==> src/rtl/dti_imem_prefetch.sv <==
// Instruction prefetch buffer between the core fetch port and instruction memory.
// Streams sequential words into a small FIFO and refetches on a non-sequential address.
module dti_imem_prefetch #(
    parameter int unsigned ADDR_WIDTH = 32,
    parameter int unsigned DATA_WIDTH = 32,
    parameter int unsigned DEPTH      = 4
) (
    input  logic                    clk,
    input  logic                    reset,
    input  logic                    core_req,
    input  logic [ADDR_WIDTH-1:0]   core_address,
    output logic                    core_ack,
    output logic [DATA_WIDTH-1:0]   core_data,
    output logic                    imem_req,
    output logic [ADDR_WIDTH-1:0]   imem_address,
    input  logic                    imem_ack,
    input  logic [DATA_WIDTH-1:0]   imem_data_in,
    output logic [$clog2(DEPTH):0]  buf_count
);

    localparam int unsigned PTR_W = $clog2(DEPTH);
    localparam int unsigned CNT_W = PTR_W + 1;

    typedef enum logic [1:0] {
        S_IDLE    = 2'd0,
        S_REQ     = 2'd1,
        S_DISCARD = 2'd2
    } state_e;

    state_e                 state_q, state_d;
    logic [ADDR_WIDTH-1:0]  fetch_addr_q, fetch_addr_d;
    logic [PTR_W-1:0]       rd_ptr_q, rd_ptr_d;
    logic [PTR_W-1:0]       wr_ptr_q, wr_ptr_d;
    logic [CNT_W-1:0]       count_q, count_d;
    logic                   core_ack_q, core_ack_d;
    logic [DATA_WIDTH-1:0]  core_data_q, core_data_d;
    logic                   imem_req_q, imem_req_d;
    logic [ADDR_WIDTH-1:0]  imem_address_q, imem_address_d;

    logic [ADDR_WIDTH-1:0]  fifo_addr_q [DEPTH];
    logic [DATA_WIDTH-1:0]  fifo_data_q [DEPTH];

    logic fifo_empty;
    logic hit;
    logic redirect;
    logic push;

    // Core-side decode; the request is ignored in the cycle core_ack is high.
    always_comb begin
        fifo_empty = (count_q == '0);
        hit        = 1'b0;
        redirect   = 1'b0;
        if (core_req && !core_ack_q) begin
            if (!fifo_empty && (fifo_addr_q[rd_ptr_q] == core_address)) begin
                hit = 1'b1;
            end else if (!(fifo_empty && (core_address == fetch_addr_q))) begin
                redirect = 1'b1;
            end
        end
    end

    always_comb begin
        state_d        = state_q;
        fetch_addr_d   = fetch_addr_q;
        rd_ptr_d       = rd_ptr_q;
        wr_ptr_d       = wr_ptr_q;
        count_d        = count_q;
        core_ack_d     = 1'b0;
        core_data_d    = core_data_q;
        imem_req_d     = imem_req_q;
        imem_address_d = imem_address_q;
        push           = 1'b0;

        if (hit) begin
            core_ack_d  = 1'b1;
            core_data_d = fifo_data_q[rd_ptr_q];
        end

        unique case (state_q)
            S_IDLE: begin
                // A redirect in IDLE goes straight out to memory with the new address.
                if (redirect) begin
                    imem_req_d     = 1'b1;
                    imem_address_d = core_address;
                    state_d        = S_REQ;
                end else if (count_q < CNT_W'(DEPTH)) begin
                    imem_req_d     = 1'b1;
                    imem_address_d = fetch_addr_q;
                    state_d        = S_REQ;
                end
            end
            S_REQ: begin
                if (imem_ack) begin
                    imem_req_d = 1'b0;
                    state_d    = S_IDLE;
                    if (!redirect) begin
                        push         = 1'b1;
                        fetch_addr_d = imem_address_q + ADDR_WIDTH'(4);
                    end
                end else if (redirect) begin
                    state_d = S_DISCARD;
                end
            end
            S_DISCARD: begin
                if (imem_ack) begin
                    imem_req_d = 1'b0;
                    state_d    = S_IDLE;
                end
            end
            default: begin
                imem_req_d = 1'b0;
                state_d    = S_IDLE;
            end
        endcase

        if (redirect) begin
            fetch_addr_d = core_address;
            rd_ptr_d     = '0;
            wr_ptr_d     = '0;
            count_d      = '0;
        end else begin
            if (push) begin
                wr_ptr_d = wr_ptr_q + PTR_W'(1);
            end
            if (hit) begin
                rd_ptr_d = rd_ptr_q + PTR_W'(1);
            end
            if (push && !hit) begin
                count_d = count_q + CNT_W'(1);
            end else if (!push && hit) begin
                count_d = count_q - CNT_W'(1);
            end
        end
    end

    always_ff @(posedge clk or posedge reset) begin
        if (reset) begin
            state_q        <= S_IDLE;
            fetch_addr_q   <= '0;
            rd_ptr_q       <= '0;
            wr_ptr_q       <= '0;
            count_q        <= '0;
            core_ack_q     <= 1'b0;
            core_data_q    <= '0;
            imem_req_q     <= 1'b0;
            imem_address_q <= '0;
        end else begin
            state_q        <= state_d;
            fetch_addr_q   <= fetch_addr_d;
            rd_ptr_q       <= rd_ptr_d;
            wr_ptr_q       <= wr_ptr_d;
            count_q        <= count_d;
            core_ack_q     <= core_ack_d;
            core_data_q    <= core_data_d;
            imem_req_q     <= imem_req_d;
            imem_address_q <= imem_address_d;
        end
    end

    // Entry storage needs no reset; validity is tracked by count_q.
    always_ff @(posedge clk) begin
        if (push) begin
            fifo_addr_q[wr_ptr_q] <= imem_address_q;
            fifo_data_q[wr_ptr_q] <= imem_data_in;
        end
    end

    assign core_ack     = core_ack_q;
    assign core_data    = core_data_q;
    assign imem_req     = imem_req_q;
    assign imem_address = imem_address_q;
    assign buf_count    = count_q;

endmodule

==> config.mk <==
export PLATFORM = ihp-sg13g2
export DESIGN_NAME = dti_imem_prefetch
export DESIGN_NICKNAME = d
export VERILOG_FILES = /design/src/rtl/dti_imem_prefetch.sv
export SDC_FILE = /design/constraint.sdc
export NUM_CORES = 1
export LEC_CHECK = 0
export BUFFER_PORTS_ARGS = -buffer_cell sg13g2_buf_2
export CAP_MARGIN = 30
export CORE_ASPECT_RATIO = 2
export CORE_MARGIN = 17
export CORE_UTILIZATION = 60
export CTS_BUF_LIST = sg13g2_buf_16
export CTS_CLUSTER_DIAMETER = 50
export DETAILED_ROUTE_END_ITERATION = 12
export PLACE_DENSITY = 0.82
export SETUP_SLACK_MARGIN = 0.2
export SYNTH_ARGS = -nofsm -noshare
export SYNTH_HDL_FRONTEND = slang
export SYNTH_SLANG_ARGS = --single-unit
==> constraint.sdc <==
create_clock -name clk -period 3.1 [get_ports clk]
set_clock_uncertainty 0.2 [all_clocks]
set_input_delay 0.31 -clock clk [delete_from_list [all_inputs] [get_ports clk]]
set_output_delay 0.31 -clock clk [all_outputs]
set_load 0.005 [all_outputs]
=== Word level (Yosys, flattened, before mapping) ===
Memories as Yosys holds them, arrays and structs flattened. A register that Yosys moved wholly into a read port is not among the register bits.
Index checks and enable logic that the tools add are counted.

* Memories kept: 2
* RAM bits: 256
* Bits in registers: 75
* Output and inout port bits: 69

{| class="wikitable"
|+ Memories
! name !! words !! width !! read ports !! clocked after memory_dff !! write ports !! RTL line !! source
|-
| fifo_addr_q || 4 || 32 || 1 || 0 || 1 || 40 || <nowiki>logic [ADDR_WIDTH-1:0] fifo_addr_q [DEPTH];</nowiki>
|-
| fifo_data_q || 4 || 32 || 1 || 1 || 1 || 41 || <nowiki>logic [DATA_WIDTH-1:0] fifo_data_q [DEPTH];</nowiki>
|}

* Reductions and logical operators: 22
* Equal/unequal tests: 8
* Muxes and demuxes: 33
* Add/sub/neg operators: 5
* Magnitude comparators: 1

{| class="wikitable"
|+ Operators with widths
! cell !! number
|-
| 32-bit 2-to-1 mux || 5
|-
| 32-bit == test || 2
|-
| 32-bit by 3-bit adder with 32-bit output, second input constant || 1
|-
| 2-bit 2-to-1 mux || 9
|-
| 1-bit 2-to-1 mux || 14
|-
| 2-bit nonzero test || 5
|-
| 3-bit 2-to-1 mux || 3
|-
| 3-bit != test, second input constant || 2
|-
| 2-bit one-hot mux with 3 select lines || 1
|-
| 2-bit AND reduction || 3
|-
| 1-bit logical AND || 5
|-
| 2-bit by 1-bit adder with 2-bit output, second input constant || 2
|-
| 1-bit logical NOT || 4
|-
| 3-bit by 1-bit adder with 3-bit output, second input constant || 1
|-
| 3-bit logical NOT || 1
|-
| 3-bit less-than comparator, second input constant || 1
|-
| 3-bit AND reduction || 1
|-
| 3-bit nonzero test || 1
|-
| 3-bit by 1-bit subtractor with 3-bit output, second input constant || 1
|-
| 2-bit by 1-bit == test with 1-bit output, second input constant || 1
|-
| 2-bit == test, second input constant || 1
|-
| 2-bit logical NOT || 1
|-
| 2-bit by 1-bit != test with 1-bit output, second input constant || 1
|-
| 2-bit != test, second input constant || 1
|-
| 2 further kinds || 2
|}

=== Longest topological paths before layout ===
Gate-level depths: netlist of run 1.

* Depth after elaboration: 13
* Gate-level depth with buffers: 15
* Depth with buffers taken out: 8

=== Worst setup path after synthesis of run 1 ===
No wires, ideal clock.

* Path kind: register to register
* From: register rd_ptr_q[0]
* To: memory fifo_addr_q[1][27]
* Period minus slack after synthesis: 2.143 ns
* Required time: 2.782 ns
* Buffers on the path: 6
* Data arrival time: 1.825 ns
* Setup slack: 0.957 ns
* Cell stages (with the launch flop): 15
* Cell sequence: dfrbpq_1 > buf_8 > buf_16 > mux2_1 > nor2b_1 > or4_1 > mux2_1 > or4_1 > buf_4 > or3_1 > buf_1 > a21o_1 > buf_8 > buf_8 > mux2_1

* Longest elaborated chain between the ends: 10

{| class="wikitable"
|+ Ends and longest elaborated chain
! element !! RTL line !! source
|-
| from (decl) || 32 || <nowiki>logic [PTR_W-1:0] rd_ptr_q, rd_ptr_d;</nowiki>
|-
| from (signal assigned) || 150 || <nowiki>rd_ptr_q <= rd_ptr_d;</nowiki>
|-
| memory read 4 x 32 bit || -- ||
|-
| 32-bit == test || 54 || <nowiki>if (!fifo_empty && (fifo_addr_q[rd_ptr_q] == core_address)) begin</nowiki>
|-
| 1-bit logical AND || 54 ||
|-
| 1-bit 2-to-1 mux || 54 ||
|-
| 1-bit 2-to-1 mux || 53 || <nowiki>if (core_req && !core_ack_q) begin</nowiki>
|-
| 1-bit 2-to-1 mux || 96 || <nowiki>if (!redirect) begin</nowiki>
|-
| 1-bit 2-to-1 mux || 93 || <nowiki>if (imem_ack) begin</nowiki>
|-
| 1-bit 2-to-1 mux || 79 || <nowiki>unique case (state_q)</nowiki>
|-
| 1-bit 2-to-1 mux || 162 || <nowiki>if (push) begin</nowiki>
|-
| 1-bit 2-to-1 mux (not written as such) || 163 || <nowiki>fifo_addr_q[wr_ptr_q] <= imem_address_q;</nowiki>
|-
| to (decl) || 40 ||
|}

No other way between the ends.

=== Worst setup path after layout of run 1 ===
* From: register rd_ptr_q[0]
* To: register core_data_q[10], in the netlist core_data[10] (read register of fifo_data_q)

* Longest elaborated chain between the ends: 5

{| class="wikitable"
|+ Ends and longest elaborated chain
! element !! RTL line !! source
|-
| memory read 4 x 32 bit || -- ||
|-
| 32-bit == test || 54 ||
|-
| 1-bit logical AND || 54 ||
|-
| 1-bit 2-to-1 mux || 54 ||
|-
| 1-bit 2-to-1 mux || 53 ||
|-
| to (decl) || 36 || <nowiki>logic [DATA_WIDTH-1:0] core_data_q, core_data_d;</nowiki>
|}

Several ways; a longest one is shown, not always the timed one.
A chain may end at the register's enable or synchronous reset.

==> impl_metrics.ini, run 1 <==
[pwr]
power_uw = 16300
powerDensity_nw_per_um2 = 413
ir_drop_v = 0.00523
leakagePower_uw = 1.33

[sta]
drv_fanout = 0
final_max_slew_viol_count = 0
fmax_mhz = 355
whs_ps = 55.9
hold_viol = 0
worst_slew_pin_slew_ps = 690
timing.setup.tns_ps = 0
rsz0062_at_grt = false
maxSlewHeadroom_pct = 72.5
period_share_pct = 90.9
min_period_ps = 2820
setup_violations = 0

[synth]
yosysWarningCount = 1
synth_seq_area_share_pct = 51.8
synth.cell_area_um2 = 34300
synth_top_area_share_pct = 51.8
synthTopCellsByArea = dfrbpq_1 52%, mux2_1 19%, mux4_1 5.0%
synth_cells = 1513
synth_cell_types = 36
yosysTopAreaCell = dfrbpq_1
synth.avg_cell_area_um2 = 22.7
yosys_register_bits = 363

[final_layout]
fill_cells = 2358
final_cell_mix = 362 x dfrbpq_1, 361 x mux2_1, 256 x tiehi
syn2layout_area_growth_pct = 14.7
nets = 2068
layout_commonest_cell = dfrbpq_1
num_antenna_cells = 0
drive_above_1_share_pct = 13.3

[routing]
vias = 13400
drc = 0
postRouteAntennaNets = 0
drtPass1Iterations = 5
finalWirelength_um = 70300
viasPerCell = 6.70
drt_iter0_drc = 1047
wl_per_cell_um = 35.1

[placed_design]
io_buffers = 136
dp_hpwl_um = 54100
place_congestion = 0.514

[critical_path]
timing.critical_path.mode_cell = buf_2
critical_path_peak_fanout = 8
critPathArrivalTime_ps = 2770
cp.required_ps = 3050
start_kind = register
crit_path_end_kind = register
crit_chain = buf_4 -> buf_2 -> mux2_1 -> xor2_1 -> nor3_1 -> a22oi_1 -> or4_1 -> nor4_1 -> buf_2 -> buf_2 -> buf_1 -> mux2_1
cp_slowest_cell = or4_1
cpPeakStageDelay_ps = 320
critPathKind = register to register

[clock_tree]
clkLatencyLatePin_ps = 280
cts_buffers = 56
clockRootBuffer = buf_16
cts_tree = done
cts_num_sinks = 363
path_clk_slew_ps = 20
cts_buffer_depth = 3
htreeDepth = 3

[global_routing]
grt_pass1_wl_um = 104000
grt_max_degree = 9
track_usage_pct = 12.2
grt_overflow = 0
antenna_found_initial = 0
grt_pass1_vias = 13300

[floorplanning]
num_rows = 88
die_x_um = 203
start_util_pct = 61.3
ioPinCount = 137
coreArea_um2 = 56000
die_y_um = 372
tap_cells = 0
die-area_um2 = 75600

[job]
max-cap-violations = 0

[worst_hold_path]
min_path_type = input pin to register

[outcome]
status = completed
[area by class of cell]
| type | count | area (um^2) | area share, % |
|---|---|---|---|
| multi-input combinational | 940 | 13800 | 35.0 |
| clock inverter | 4 | 30.8 | 0.0784 |
| sequential | 363 | 17800 | 45.2 |
| timing repair buffer | 352 | 3100 | 7.88 |
| inverter | 31 | 176 | 0.447 |
| clock buffer | 58 | 2630 | 6.68 |
| tie | 256 | 1860 | 4.72 |
[power breakdown]
part	total, uW	internal, uW	switching (uW)
clock network	4120	2730	1390
logic	3290	1640	1650
registers	8840	8230	617
[cells by family (layout without fill, tap and decap cells)]
family | Yosys count | after routing | synth area share, %
simple gates | 333 | 333 | 9.00
flops | 363 | 363 | 51.8
compound gates | 117 | 117 | 3.50
buf+inv | 209 | 445 | 8.05
other cells | 1 | 256 | 0.0211
xor+xnor | 84 | 84 | 3.55
mux | 406 | 406 | 24.1
[critical path: cells and delay by family, from the launching register on]
| family | cells | cell delay, ps |
|---|---|---|
| compound gates | 1 | 140 |
| xor+xnor | 1 | 110 |
| buf+inv | 5 | 790 |
| flops | 1 | 250 |
| mux | 2 | 380 |
| simple gates | 3 | 810 |
[layer usage]
layer	vias up	wire length, um	GRT usage (%)
Metal5	-	45	0
Metal4	8	6240	1.48
Metal1	6438	-	-
Metal3	652	25800	15.4
Metal2	6337	38100	34.5
[synthesized netlist by cell type (all sizes together)]
master,count
nand2,100
dfrbpq,363
nor3,14
nand3,48
a221oi,9
a21o,6
mux4,45
tiehi,1
o21ai,40
xnor2,38
nor2,36
nor4,14
or3,5
or2,7
nand4,44
xor2,46
and3,4
nor2b,4
and2,9
and4,4
a21oi,24
buf,178
or4,3
nand2b,8
a22oi,38
nand3b,33
inv,31
mux2,361
[sequential cells by signal, indices dropped and copies added (netlist names)]
signal and cells:
core_data 32, imem_req 1, core_ack 1, wr_ptr_q 2, buf_count 3, fifo_data_q 128, fetch_addr_q 32, fifo_addr_q 128
imem_address 32, rd_ptr_q 2, state_q 2
[stage by stage]
| stage | area (um^2) | instances | utilization (%) | setup slack (ps) |
|---|---|---|---|---|
| floorplan | 36200 | 1768 | - | 544 |
| global route | 39400 | 2004 | 70.2 | 192 |
| finish | 39400 | 2004 | 70.2 | 281 |
| global placement | 36600 | 1935 | 65.3 | 197 |
| detailed placement | 36600 | 1935 | 65.3 | 111 |
| CTS | 39300 | 2000 | 70.1 | 236 |
[worst paths after layout]
path / start / end / slack [ps] / cells after the start
max: rd_ptr_q[0] / core_data[10] / 280 / 12
min reg2reg: imem_req / imem_req / 110 / 2
min in group asynchronous: reset / fetch_addr_q[1] / 360 / 2
max reg2reg: rd_ptr_q[0] / core_data[10] / 280 / 12
max in group asynchronous: reset / imem_address[21] / 1690 / 5
min: imem_data_in[28] / fifo_data_q[3][28] / 60 / 2
[what timing repair did]
| item | CTS | global route |
|---|---|---|
| gates cloned | 0 | 0 |
| endpoints found under the setup margin | 188 | 176 |
| hold buffers | 1 | 0 |
| pin swaps | 1 | 3 |
| endpoints found under the hold margin | 1 | 0 |
| setup buffers | 2 | 4 |
| gates resized for setup | 3 | 6 |
Power figures use the tool's default switching activity.
==> run 2, diff against run 1 <==
RECOVER_POWER = 25   (was unset)
TNS_END_PERCENT = 5   (was unset)
==> impl_metrics.ini, run 2 (same netlist as run 1, synthesis figures left out) <==
[clock_tree]
cts_tree = done
cts_num_sinks = 363
clkLatencyLatePin_ps = 280
cts_buffer_depth = 3
cts_buffers = 56
clockRootBuffer = buf_16
path_clk_slew_ps = 30
htreeDepth = 3

[pwr]
switching_power_uw = 3660
p_int_uw = 12600
sw_frac_of_total_pct = 22.5
powerDensity_nw_per_um2 = 414
leakagePower_uw = 1.33
seq_power_share_pct = 54.4
ir_drop_v = 0.00524
combPwrFrac_pct = 20.2
power_uw = 16200
p_clk_share_pct = 25.4

[sta]
hold_viol = 0
timing.setup.tns_ps = 0
maxSlewHeadroom_pct = 72.9
period_share_pct = 90.4
setup_violations = 0
fmax_mhz = 357
drv_fanout = 0
min_period_ps = 2800
finalWorstSetupSlack_ps = 298
worst_slew_pin_slew_ps = 680
final_max_slew_viol_count = 0
whs_ps = 54.9
rsz0062_at_grt = true

[placed_design]
post-place-ws_ps = 111
dp_hpwl_um = 54100
place_congestion = 0.514
io_buffers = 136

[routing]
drc = 0
wl_per_cell_um = 35.1
drtPass1Iterations = 5
finalWirelength_um = 70300
vias = 13400
drt_iter0_drc = 1009
postRouteAntennaNets = 0
viasPerCell = 6.67

[final_layout]
nets = 2068
layout_commonest_cell = dfrbpq_1
fin_util_pct = 70.1
drive_above_1_share_pct = 11.0
syn2layout_area_growth_pct = 14.4
final_cell_mix = 362 x dfrbpq_1, 361 x mux2_1, 256 x tiehi
num_antenna_cells = 0
reg.largest.list = fifo_addr_q: 128 flops, fifo_data_q: 128 flops

[critical_path]
cp.required_ps = 3050
timing.rr.start = rd_ptr_q[0]
critPathKind = register to register
crit_path_end_kind = register
start_kind = register
critPathArrivalTime_ps = 2750
r2r-end = core_data[10]
r2r_slack_ps = 300
r2r_cells = 12
critical_path_peak_fanout = 8

[floorplanning]
die_y_um = 372
tap_cells = 0
die-area_um2 = 75600
num_rows = 88
start_util_pct = 61.3
coreArea_um2 = 56000
die_x_um = 203
ioPinCount = 137

[worst_hold_path]
holdPathEnd = fifo_data_q[2][14]
hold_path_depth = 2
min_path_type = input pin to register
hp-start = imem_data_in[14]

[global_routing]
grt_pass1_wl_um = 104000
antenna_found_initial = 0
track_usage_pct = 12.2
grt_max_degree = 9
grt_pass1_vias = 13300
grt_overflow = 0

[outcome]
status = completed

[job]
max-cap-violations = 0
[run 2: cell types whose count changed in the layout (fill, tap and decap cells not counted)]
cell	previous run	this run
buf_2	179	134
buf_4	16	15
buf_1	150	196
[run 2: area by class of cell]
| cell class | instances | area [um^2] |
|---|---|---|
| multi-input cells | 940 | 13800 |
| fillers | 2376 | 16800 |
| tie cells | 256 | 1860 |
| clock buffers | 58 | 2630 |
| repair buffers | 352 | 3010 |
| clock inverters | 4 | 30.8 |
| flip-flops and latches | 363 | 17800 |
| inverters | 31 | 176 |
[run 2: power by group through the flow]
stage / sequential, uW / clock [uW] / combinational (uW)
5_1_grt: 8940 / 4300 / 3560
4_1_cts: 8850 / 4130 / 3270
6_report: 8840 / 4120 / 3280
2_1_floorplan: 8610 / 0 / 2430
3_3_place_gp: 8830 / 0 / 3130
3_5_place_dp: 8890 / 0 / 3220
[run 2: repair_timing]
| item | 4_1_cts | 5_1_grt |
|---|---|---|
| resized for setup | 3 | 5 |
| setup buffers | 2 | 4 |
| endpoints found under the hold margin | 1 | 0 |
| hold buffers | 1 | 0 |
| pin swaps | 1 | 3 |
| setup endpoints to repair | 188 | 176 |
[run 2: metrics by stage]
stage               std cells  cell area, um^2
global route             2004            39300
floorplan                1768            36200
global placement         1935            36600
CTS                      2000            39300
finish                   2004            39300
detailed placement       1935            36600
[run 2: worst max path at each step]
stage | from | end | slack (ps) | cells after the start
2_1_floorplan | reset | buf_count[0] | 540 | 1
3_3_place_gp | rd_ptr_q[0] | fifo_data_q[0][16] | 200 | 12
3_5_place_dp | rd_ptr_q[0] | fifo_data_q[0][4] | 110 | 12
4_1_cts | rd_ptr_q[1] | fifo_data_q[0][16] | 240 | 11
5_1_grt | rd_ptr_q[0] | fifo_data_q[0][4] | 190 | 14
6_report | rd_ptr_q[0] | core_data[10] | 300 | 12
[run 2: critical path: stages (launching register included)]
cell,delay [ps]
dfrbpq_2,250
buf_4,160
buf_2,140
mux2_1,200
xor2_1,110
nor3_1,260
a22oi_1,140
or4_1,320
nor4_1,220
buf_2,180
buf_2,180
buf_1,130
mux2_1,180
[run 2: metal layers]
metal   up-vias  track usage (%)  wire length [um]
Metal5        -                0                 1
Metal3      643             15.4             25900
Metal4        2             1.48              6110
Metal1     6436                -                 -
Metal2     6293             34.5             38200
==> run 3, diff against run 2 <==
BUFFER_PORTS_ARGS = unset   (was -buffer_cell sg13g2_buf_2)
DONT_BUFFER_PORTS = 1   (was unset)
PLACE_DENSITY = 0.79   (was 0.82)
SLEW_MARGIN = 20   (was unset)
==> impl_metrics.ini, run 3 (same netlist as run 1, synthesis figures left out) <==
[outcome]
status = completed

[sta]
min_period_ps = 2790
hold_viol = 0
timing.setup.tns_ps = 0
final_max_slew_viol_count = 0
drv_fanout = 0
whs_ps = 64.8
maxSlewHeadroom_pct = 78.8
setup_violations = 0
finalWorstSetupSlack_ps = 307
fmax_mhz = 358
period_share_pct = 90.1
worst_slew_pin_slew_ps = 530
rsz0062_at_grt = true

[critical_path]
critPathArrivalTime_ps = 2750
crit_chain = buf_8 -> buf_4 -> buf_8 -> buf_1 -> mux4_1 -> xnor2_1 -> nand4_1 -> or4_1 -> or3_1 -> a21o_1 -> buf_4 -> buf_1 -> mux2_1
cpPeakStageDelay_ps = 320
cp_slowest_cell = or4_1
critical_path_peak_fanout = 8
crit_path_end_kind = register
critPathKind = register to register
start_kind = register
cp.required_ps = 3060

[global_routing]
grt_pass1_wl_um = 105000
track_usage_pct = 12.4
antenna_found_initial = 1
grt_overflow = 0
grt_max_degree = 9
grt_pass1_vias = 13000

[worst_hold_path]
min_path_type = input pin to register

[clock_tree]
cts_buffer_depth = 3
clockRootBuffer = buf_16
cts_num_sinks = 363
clkLatencyLatePin_ps = 280
cts_tree = done
cts_buffers = 56
htreeDepth = 3
path_clk_slew_ps = 30

[floorplanning]
die_x_um = 203
coreArea_um2 = 56000
die_y_um = 372
tap_cells = 0
die-area_um2 = 75600
start_util_pct = 61.3
num_rows = 88
ioPinCount = 137

[placed_design]
placed_cells = 1795
place_area_um2 = 35400
post-place-ws_ps = 308
place_congestion = 0.501
io_buffers = 0
dp_hpwl_um = 54500

[routing]
viasPerCell = 6.71
route.metal4.wl_um = 6500
vias = 12900
drc = 0
drt_iter0_drc = 920
finalWirelength_um = 71000
wl_metal2_um = 38100
drtPass1Iterations = 5
route.metal3.wl_um = 26400
postRouteAntennaNets = 0
wl_per_cell_um = 36.8

[final_layout]
fin_area_um2 = 39100
final_cell_mix = 363 x dfrbpq_1, 361 x mux2_1, 256 x tiehi
syn2layout_area_growth_pct = 14.0
multi_input_comb_area_um2 = 13800
layout_commonest_cell = dfrbpq_1
drive_above_1_share_pct = 6.45
seq_area_um2 = 17800
fill_cells = 2295
reg.largest.list = fifo_addr_q: 128 flops, fifo_data_q: 128 flops
nets = 1987
fin_cells = 1928

[pwr]
ir_drop_v = 0.00479
powerDensity_nw_per_um2 = 411
leakagePower_uw = 1.37

[job]
max-cap-violations = 0
-- run 3: cell count changes in the layout (fill, tap and decap cells not counted), sizes merged --
cell / change
antennanp: +5
buf: -145
dlygate4sd3: +64
-- run 3: power by group --
part / switching, uW / total (uW) / internal (uW)
clock network: 1400 / 4130 / 2730
registers: 618 / 8850 / 8230
logic: 1560 / 3120 / 1560
-- run 3: final timing paths --
path	start	end	slack [ps]	cells past startpoint
max	rd_ptr_q[0]	fifo_addr_q[1][23]	310	13
min	imem_ack	state_q[0]	60	3
max reg2reg	rd_ptr_q[0]	fifo_addr_q[1][23]	310	13
min reg2reg	fifo_data_q[1][10]	fifo_data_q[1][10]	120	1
max in group asynchronous	reset	imem_address[22]	1810	3
min in group asynchronous	reset	core_data[3]	280	1
-- run 3: layer usage --
| metal | vias up | part of all wire, % | GRT usage (%) |
|---|---|---|---|
| Metal3 | 591 | 37 | 16.0 |
| Metal5 | - | 0.049 | 0 |
| Metal4 | 2 | 9.2 | 2.46 |
| Metal1 | 6283 | - | - |
| Metal2 | 6056 | 54 | 33.8 |
-- run 3: stage by stage --
stage | power (uW) | util [%]
5_1_grt | 16600 | 69.8
3_5_place_dp | 11900 | 63.1
2_1_floorplan | 11000 | -
3_3_place_gp | 11800 | 63.1
6_report | 16100 | 69.8
4_1_cts | 16100 | 69.8
-- run 3: timing repair --
| action | 4_1_cts | 5_1_grt |
|---|---|---|
| setup buffers | 0 | 1 |
| hold buffers | 65 | 0 |
| gates resized for setup | 0 | 1 |
| endpoints found under the hold margin | 193 | 0 |
| setup endpoints to repair | 0 | 83 |
-- run 3: worst max-delay path: cells and delay by family (launching register included) --
family	cells	cell delay [ps]
compound gates	1	170
xor+xnor	1	90
buf+inv	6	800
flops	1	200
mux	2	460
simple gates	3	740
-- run 3: area by class of cell --
type / instances / share of cell area [%]
antenna: 5 / 0.0695
clock buffer: 58 / 6.72
clock inverter: 4 / 0.0742
inverter: 31 / 0.450
multi-input combinational: 940 / 35.2
sequential: 363 / 45.4
tie: 256 / 4.75
timing repair buffer: 271 / 7.32
